## src/rtl/comp_mul_pipe.sv

```systemverilog
// Pipelined signed complex multiplier o = a*b or a*conj(b), with valid/ready flow control.
// Optional output saturation to OUT_W bits is enabled by defining COMP_MUL_SAT_EN.
module comp_mul_pipe #(
    parameter int DATA_W = 8,
    parameter int OUT_W  = 12,
`ifdef COMP_MUL_SAT_EN
    localparam int RW    = OUT_W
`else
    localparam int RW    = 2 * DATA_W + 1
`endif
) (
    input  logic              clk,
    input  logic              rst,
    input  logic [DATA_W-1:0] a_r,
    input  logic [DATA_W-1:0] a_i,
    input  logic [DATA_W-1:0] b_r,
    input  logic [DATA_W-1:0] b_i,
    input  logic              i_conj,
    input  logic              i_en,
    output logic              i_rdy,
    output logic [RW-1:0]     o_r,
    output logic [RW-1:0]     o_i,
    output logic              o_vld,
    input  logic              o_rdy,
    output logic              o_ovf
);

    localparam int PW = 2 * DATA_W;
    localparam int FW = PW + 1;

    // A clamp width outside this range would make saturation meaningless.
    if (OUT_W < 2 || OUT_W > 2 * DATA_W + 1) begin : g_bad_out_w
        $error("comp_mul_pipe: OUT_W must lie in [2, 2*DATA_W+1]");
    end

    logic adv;
    logic vld_p0, vld_p1, vld_p2;

    logic signed [DATA_W-1:0] ar_p0, ai_p0, br_p0, bi_p0;
    logic                     conj_p0;

    logic signed [PW-1:0] rr_p1, ii_p1, ir_p1, ri_p1;
    logic                 conj_p1;

    logic signed [FW-1:0] re_full, im_full;

    // One global advance: a stalled output freezes every stage, bubbles included.
    assign adv   = !vld_p2 || o_rdy;
    assign i_rdy = adv;
    assign o_vld = vld_p2;

    always_ff @(posedge clk) begin
        if (!rst) begin
            vld_p0 <= 1'b0;
            vld_p1 <= 1'b0;
            vld_p2 <= 1'b0;
        end else if (adv) begin
            vld_p0 <= i_en;
            vld_p1 <= vld_p0;
            vld_p2 <= vld_p1;
        end
    end

    // Stage 1: operand capture
    always_ff @(posedge clk) begin
        if (adv && i_en) begin
            ar_p0   <= $signed(a_r);
            ai_p0   <= $signed(a_i);
            br_p0   <= $signed(b_r);
            bi_p0   <= $signed(b_i);
            conj_p0 <= i_conj;
        end
    end

    // Stage 2: four partial products at full 2*DATA_W precision
    always_ff @(posedge clk) begin
        if (adv && vld_p0) begin
            rr_p1   <= PW'(ar_p0) * PW'(br_p0);
            ii_p1   <= PW'(ai_p0) * PW'(bi_p0);
            ir_p1   <= PW'(ai_p0) * PW'(br_p0);
            ri_p1   <= PW'(ar_p0) * PW'(bi_p0);
            conj_p1 <= conj_p0;
        end
    end

    // Conjugating b flips the sign of every bi term.
    always_comb begin
        if (conj_p1) begin
            re_full = FW'(rr_p1) + FW'(ii_p1);
            im_full = FW'(ir_p1) - FW'(ri_p1);
        end else begin
            re_full = FW'(rr_p1) - FW'(ii_p1);
            im_full = FW'(ir_p1) + FW'(ri_p1);
        end
    end

`ifdef COMP_MUL_SAT_EN
    localparam logic signed [FW-1:0] SAT_MAX = FW'(2 ** (OUT_W - 1) - 1);
    localparam logic signed [FW-1:0] SAT_MIN = ~SAT_MAX;

    // Returns {clamped_flag, value} with value narrowed to RW bits.
    function automatic logic [RW:0] sat_clamp(input logic signed [FW-1:0] x);
        if (x > SAT_MAX)
            sat_clamp = {1'b1, SAT_MAX[RW-1:0]};
        else if (x < SAT_MIN)
            sat_clamp = {1'b1, SAT_MIN[RW-1:0]};
        else
            sat_clamp = {1'b0, x[RW-1:0]};
    endfunction

    logic [RW:0] sat_re, sat_im;
    assign sat_re = sat_clamp(re_full);
    assign sat_im = sat_clamp(im_full);

    // Stage 3: add/sub and clamp; ovf is dropped on bubbles so it tracks o_vld
    always_ff @(posedge clk) begin
        if (!rst) begin
            o_r   <= '0;
            o_i   <= '0;
            o_ovf <= 1'b0;
        end else if (adv) begin
            if (vld_p1) begin
                o_r   <= sat_re[RW-1:0];
                o_i   <= sat_im[RW-1:0];
                o_ovf <= sat_re[RW] | sat_im[RW];
            end else begin
                o_ovf <= 1'b0;
            end
        end
    end
`else
    // Stage 3: add/sub at full precision, which can never overflow
    always_ff @(posedge clk) begin
        if (!rst) begin
            o_r <= '0;
            o_i <= '0;
        end else if (adv && vld_p1) begin
            o_r <= re_full;
            o_i <= im_full;
        end
    end

    assign o_ovf = 1'b0;
`endif

endmodule
```

## config.mk

```make
export PLATFORM = asap7
export DESIGN_NAME = comp_mul_pipe
export DESIGN_NICKNAME = d
export VERILOG_FILES = /design/src/rtl/comp_mul_pipe.sv
export SDC_FILE = /design/constraint.sdc
export NUM_CORES = 1
export LEC_CHECK = 0
export ABC_AREA = 1
export BUFFER_PORTS_ARGS = -buffer_cell BUFx4_ASAP7_75t_R
export CAP_MARGIN = 20
export CORE_UTILIZATION = 55
export CORNER = BC
export DETAILED_ROUTE_END_ITERATION = 8
export PLACE_DENSITY = 0.75
export SETUP_SLACK_MARGIN = 40.0
export SLEW_MARGIN = 20
export SYNTH_ARGS = -nofsm -noshare
export SYNTH_HDL_FRONTEND = slang
export SYNTH_SLANG_ARGS = --single-unit
```

## constraint.sdc

```tcl
# times in ps, capacitances in fF
create_clock -name clk -period 625 [get_ports clk]
set_input_delay 125 -clock clk [delete_from_list [all_inputs] [get_ports clk]]
set_output_delay 125 -clock clk [all_outputs]
set_load 5 [all_outputs]
```

==> run_results.csv, run 1 <==
group,metric,value,unit
layout,nets,2469,
clocking,hold_buffers,0,
setup_path,r2r-end,"ri_p1[13]$_DFFE_PP_",
layout,syn_to_final_growth,6.02,%
setup_path,cp_max_fo,12,
setup_path,crit-reg2reg-launch,"ar_p0[7]$_DFFE_PP_",
global_route,grt_pass1_wl,7750,um
clocking,htree_levels,4,
setup_path,critPathTopFamily,"compound AO/OA/AOI/OAI gates",
sta,tns,0,ps
layout,final_common_cell,"INVx1",
drt,dr_total_vias,16700,
setup_path,critPathKind,"reg2reg",
min_path,hold_end,"o_i[0]$_SDFFE_PN0P_",
layout,final_cell_mix,"438 x INVx1, 341 x NOR2x1, 181 x FAx1",
drt,finalWirelength,4680,um
floorplan,rows,78,
clocking,cts-resized-gates,0,
layout,register_area,39.4,um2
clocking,cts.sinks,135,
setup_path,regToRegSetupSlack,96,ps
setup_path,critical_path.max_stage_delay,84,ps
logic_synthesis,yosys_warnings,1,
layout,n_antenna_cell,0,
sta,hold_viol,0,
logic_synthesis,yosys-top-cells-area,"DFFHQNx1 16%, FAx1 15%, NOR2x1 12%",
placed_design,dp.cells,2388,
sta,worst_slew_pin_slew,230,ps
logic_synthesis,synth_nets,2447,
setup_path,critPathBufInv,5,
logic_synthesis,synthArstFlopShare,0,%
placed_design,place_area,257,um2
floorplan,start_util,55.8,%
power,power_density,15300,nW/um2
layout,utilization,59.2,%
job,drv_cap,0,
power,power,4.05,mW
setup_path,cp_cell_sequence,"INVx2, AO21x1, OAI21x1, INVx1, FAx1, INVx1, FAx1, INVx1, FAx1, NOR2x1, INVx1, OA211x2, AO21x1, OR2x2, AOI22x1, AO21x1, XOR2x2, AO21x1",
layout,drive_gt1_share,25.6,%
logic_synthesis,netlist_instances,2229,
logic_synthesis,ys.flop_type,"DFFHQNx1",
global_route,grt_pass1_vias,16300,
setup_path,cpMaxStageDelayCell,"DFFHQNx1",
logic_synthesis,syn_area,250,um2
drt,via_per_inst,6.92,
sta,max_freq,1.89,GHz
status,status,"completed",
clocking,cts_tree,"done",
clocking,cts_buffer_depth,2,
clocking,cts_buffers,17,
drt,post_drt_wl_per_cell,1.94,um
drt,drt_iter0_drc,370,
min_path,holdPathStages,1,
placed_design,gp_congestion,0.618,
floorplan,core_area,448,um2
placed_design,dp_slack,100,ps
setup_path,ff2ff_path_depth,18,
setup_path,crit_required,680,ps
logic_synthesis,ys_types,42,
floorplan,die_h,23.3,um
logic_synthesis,ys_ff_latch,135,
setup_path,cp-start-kind,"flop",
logic_synthesis,avgSynthCellArea,0.112,um2
sta,finalSetupViolCount,0,
logic_synthesis,yosysTopAreaCellShare,15.7,%
sta,rsz0062_at_grt,"no",
placed_design,dp_hpwl,3960,um
sta,finClkSkew,13.2,ps
sta,slew_violations,0,
drt,first_pass_iters,4,
logic_synthesis,yosysTopAreaCell,"DFFHQNx1",
layout,finalNonFillerCells,2420,
global_route,grt_usage,11.0,%
setup_path,end_kind,"flop",
min_path,worstHoldPathType,"reg2reg",
power,vdd_drop_max,5.65,mV
drt,antenna_left,0,
placed_design,port_buffers,72,
logic_synthesis,seq_area_frac_synth,15.7,%
clocking,cts.clk_slew.worst_paths,12,ps
layout,stdcell_area,265,um2
clocking,cts_root_buf,"BUFx8",
min_path,hold_start,"o_i[0]$_SDFFE_PN0P_",
layout,fill_cells,2333,
sta,slew_headroom,28.1,%
floorplan,die-area,544,um2
drt,post-route-drc-count,0,
global_route,grt_max_degree,66,
clocking,cts_setup_buffers,0,
setup_path,worst_ep_arrival_time,584,ps
sta,min_period,529,ps
power,p_leak,181,nW
sta,fin_ws,96.0,ps
sta,finalCritPeriodShare,84.6,%
layout,multi_input_area,183,um2
floorplan,ios,74,
clocking,clock_latency,68,ps
sta,fin_hold_ws,36.3,ps
global_route,overflow,0,
floorplan,die-width,23.3,um
flip-flops by register name, indices dropped and copies added, names as in the netlist:
register,cells
ai_p0,8
ar_p0,8
bi_p0,8
br_p0,8
conj_p0,1
conj_p1,1
ii_p1,16
ir_p1,16
o_i,17
o_r,17
o_vld,1
ri_p1,16
rr_p1,16
vld_p0,1
vld_p1,1
Yosys cell counts, types with 2 or more instances:
master and count:
INVx1 439, AO21x1 159, OA211x2 4, MAJx2 10
NAND2x1 117, BUFx4f 4, AOI22x1 5, NAND3x2 2
OAI21x1 80, XOR2x2 153, AO32x1 11, OAI22x1 16
NOR2x1 342, INVx2 14, INVx4 2, BUFx2 78
NOR2x2 7, FAx1 181, AO221x1 7, XNOR2x2 25
BUFx3 10, OR2x2 12, BUFx6f 6, XNOR2x1 2
AND3x1 55, NOR3x1 6, DFFHQNx1 135, AND2x2 123
XOR2x1 8, NAND2x2 6, NAND3x1 21, AOI21x1 87
AND3x4 2, AO22x1 12, OA21x2 81
logic make-up (layout without fill, tap and decap cells):
kind of cell / Yosys count / in the layout / synth area share, %
fa+ha+maj: 191 / 191 / 15.3
xor+xnor: 188 / 188 / 12.1
compound gates: 464 / 464 / 19.8
flops: 135 / 135 / 15.7
buf+inv: 553 / 588 / 11.2
other cells: 1 / 1 / 0.0175
simple gates: 697 / 697 / 25.9
routing by layer:
metal | global-route usage [%] | wire length (um) | up-vias
M1 | - | - | 6447
M2 | 25.6 | 1720 | 9362
M3 | 22.7 | 2350 | 864
M4 | 3.57 | 563 | 64
M5 | 1.63 | 54 | 4
M6 | 0 | 0 | 0
M7 | 0 | 0 | -
cell type report:
type | count | area share [%]
clock inverters | 11 | 0.682
multi-input cells | 1540 | 68.9
flip-flops and latches | 135 | 14.8
well taps | 156 | 1.71
clock buffers | 21 | 2.51
inverters | 455 | 7.62
repair buffers | 101 | 3.73
tie cells | 1 | 0.0165
power by group:
group | total [mW] | internal (mW) | switching, mW
logic | 2.94 | 1.36 | 1.58
registers | 0.606 | 0.477 | 0.129
clock network | 0.507 | 0.324 | 0.183
worst max path at each step:
stage | startpoint | end | slack, ps | cells after the start
after floorplan | ai_p0[6]$_DFFE_PP_ | ir_p1[13]$_DFFE_PP_ | 142 | 19
after global placement | ai_p0[0]$_DFFE_PP_ | ir_p1[15]$_DFFE_PP_ | 111 | 19
after detailed placement | ar_p0[7]$_DFFE_PP_ | ri_p1[13]$_DFFE_PP_ | 100 | 18
after CTS | ar_p0[7]$_DFFE_PP_ | ri_p1[13]$_DFFE_PP_ | 98 | 18
after global routing | ar_p0[7]$_DFFE_PP_ | ri_p1[13]$_DFFE_PP_ | 77 | 18
final | ar_p0[7]$_DFFE_PP_ | ri_p1[13]$_DFFE_PP_ | 96 | 18
(Power assumes the default switching activity.)
==> inputs of run 2 (changes only) <==
--- a/config.mk
+++ b/config.mk
@@ -11,7 +11,7 @@
 export CORE_UTILIZATION = 55
 export CORNER = BC
 export DETAILED_ROUTE_END_ITERATION = 8
-export PLACE_DENSITY = 0.75
+export PLACE_DENSITY = 0.78
 export SETUP_SLACK_MARGIN = 40.0
 export SLEW_MARGIN = 20
 export SYNTH_ARGS = -nofsm -noshare
==> constraint.sdc (replaced) <==
# times in ps, capacitances in fF
create_clock -name clk -period 430 [get_ports clk]
set_input_delay 86 -clock clk [delete_from_list [all_inputs] [get_ports clk]]
set_output_delay 86 -clock clk [all_outputs]
set_load 5 [all_outputs]
==> run 2 against run 1 <==
The run now ends with setup timing unresolved. Maximum frequency increased by 15%. Sequential power increased by 40%. Setup slack got worse by 120 ps. Critical endpoint is now rr_p1[15]$_DFFE_PP_.
==> run_results.csv, run 2 (same netlist as run 1, synthesis figures left out) <==
group,metric,value,unit
sta,fin_ws,-28.9,ps
clocking,htree_levels,4,
clocking,cts.clk_slew.worst_paths,10,ps
sta,finalCritPeriodShare,107,%
global_route,m2_usage,27.0,%
drt,finalWirelength,5430,um
clocking,hold_buffers,0,
sta,slew_violations,0,
setup_path,worst_ep_arrival_time,509,ps
sta,finalSetupViolCount,22,
drt,post_drt_wl_per_cell,1.97,um
setup_path,cp_cell_sequence,"BUFx3, NOR2x2, XOR2x2, BUFx3, XOR2x2, XOR2x2, XOR2x2, FAx1, INVx1, FAx1, INVx1, FAx1, INVx1, AO21x1, AO21x1, AND2x2, INVx2, AOI22x1, AO221x1, AO21x1, OAI21x1, NAND2x1, OAI21x1",
setup_path,end_kind,"flop",
drt,wl_m2,1790,um
clocking,cts_tree,"done",
floorplan,ios,74,
drt,via_per_inst,6.78,
global_route,grt_max_degree,63,
placed_design,dp.cells,2637,
floorplan,die_h,23.3,um
layout,utilization,67.1,%
placed_design,gp_congestion,0.629,
drt,post-route-drc-count,0,
floorplan,die-area,544,um2
floorplan,die-width,23.3,um
global_route,grt_usage,12.2,%
sta,max_freq,2.18,GHz
job,drv_cap,0,
setup_path,crit_required,480,ps
global_route,use_m4,3.08,%
layout,top_regs,"o_i: 17 flops, o_r: 17 flops",
global_route,overflow,0,
setup_path,cp-start-kind,"flop",
clocking,cts_buffers,17,
layout,n_antenna_cell,0,
layout,nets,2806,
global_route,grt_pass1_wl,8540,um
layout,final_cell_mix,"419 x INVx1, 309 x NOR2x1, 294 x BUFx3",
floorplan,rows,78,
floorplan,start_util,55.8,%
setup_path,critical_path.most_common_cell,"XOR2x2",
power,p_leak,213,nW
power,power_density,22100,nW/um2
clocking,cts.sinks,135,
sta,worst_slew_pin_slew,126,ps
layout,drive_gt1_share,37.6,%
min_path,worstHoldPathType,"reg2reg",
status,violations,"setup timing",
sta,tns,-354,ps
sta,hold_viol,0,
layout,final_common_cell,"INVx1",
drt,m4_length,630,um
clocking,cts_buffer_depth,2,
layout,finalNonFillerCells,2757,
sta,fin_hold_ws,36.3,ps
sta,slew_headroom,60.7,%
sta,finClkSkew,8.73,ps
floorplan,core_area,448,um2
sta,min_period,459,ps
layout,stdcell_area,300,um2
global_route,grt_pass1_vias,17800,
layout,syn_to_final_growth,20.1,%
placed_design,place_area,282,um2
layout,fill_cells,2067,
setup_path,critPathKind,"reg2reg",
drt,drt_iter0_drc,328,
clocking,cts_root_buf,"BUFx8",
setup_path,cpMaxStageDelayCell,"DFFHQNx2",
setup_path,critical_path.max_stage_delay,55,ps
clocking,clock_latency,65,ps
drt,first_pass_iters,6,
drt,antenna_left,0,
placed_design,port_buffers,72,
drt,dr_total_vias,18700,
global_route,gr-max-usage-layer,"M2",
global_route,use_m3,26.7,%
status,status,"finished with violations",
sta,rsz0062_at_grt,"yes",
placed_design,dp_hpwl,4410,um
placed_design,dp_slack,-35.6,ps
power,power,6.63,mW
setup_path,cp_max_fo,6,
drt,m3_length,2890,um
power,vdd_drop_max,10.3,mV
run 2: cell types whose count changed in the layout (fill, tap and decap cells not counted), sizes merged:
cell,before,now
BUF,122,463
CKINVDC,3,1
INV,463,461
run 2: cell type report:
class | instances | area, um2 | share of cell area [%]
repair buffers | 438 | 43.4 | 14.4
clock inverters | 7 | 0.875 | 0.291
flip-flops and latches | 135 | 39.5 | 13.1
well taps | 156 | 4.55 | 1.51
inverters | 455 | 20.8 | 6.93
clock buffers | 25 | 6.50 | 2.16
tie cells | 1 | 0.0437 | 0.0146
multi-input cells | 1540 | 185 | 61.5
run 2: path summary, 6_finish.rpt:
kind | slack (ps) | endpoint | start | cells after the start
min | 36 | o_i[4]$_SDFFE_PN0P_ | o_i[4]$_SDFFE_PN0P_ | 1
max | -29 | rr_p1[15]$_DFFE_PP_ | ar_p0[1]$_DFFE_PP_ | 23
min reg2reg | 36 | o_i[4]$_SDFFE_PN0P_ | o_i[4]$_SDFFE_PN0P_ | 1
max reg2reg | -29 | rr_p1[15]$_DFFE_PP_ | ar_p0[1]$_DFFE_PP_ | 23
run 2: power breakdown:
group / internal (mW) / total [mW] / leakage (nW) / switching, mW
Combinational: 2.57 / 5.10 / 185 / 2.53
Clock: 0.438 / 0.680 / 6.92 / 0.242
Sequential: 0.695 / 0.850 / 21.5 / 0.155
run 2: worst max-delay path: cells and delay by family, from the launching register on:
| kind | cells | cell delay [ps] |
|---|---|---|
| buffers and inverters | 6 | 81 |
| AND/OR/NAND/NOR | 3 | 34 |
| flip-flops | 1 | 55 |
| adder cells (fa/ha/maj) | 3 | 68 |
| XOR/XNOR | 4 | 101 |
| AO/OA/AOI/OAI | 7 | 102 |
run 2: per-layer routing:
layer  share of wire [%]  vias up
M3                    53     1113
M4                    12      114
M5                   2.2        6
M6                 0.037        4
M2                    33    10300
M7                 0.018        -
M1                     -     7120
run 2: repair_timing:
action                                  in CTS  in global routing
endpoints found under the setup margin      27                 35
endpoints found under the hold margin        0                  0
cloned                                       0                  0
setup buffers                               56                 32
pin swaps                                   90                 84
resized for setup                           38                 39
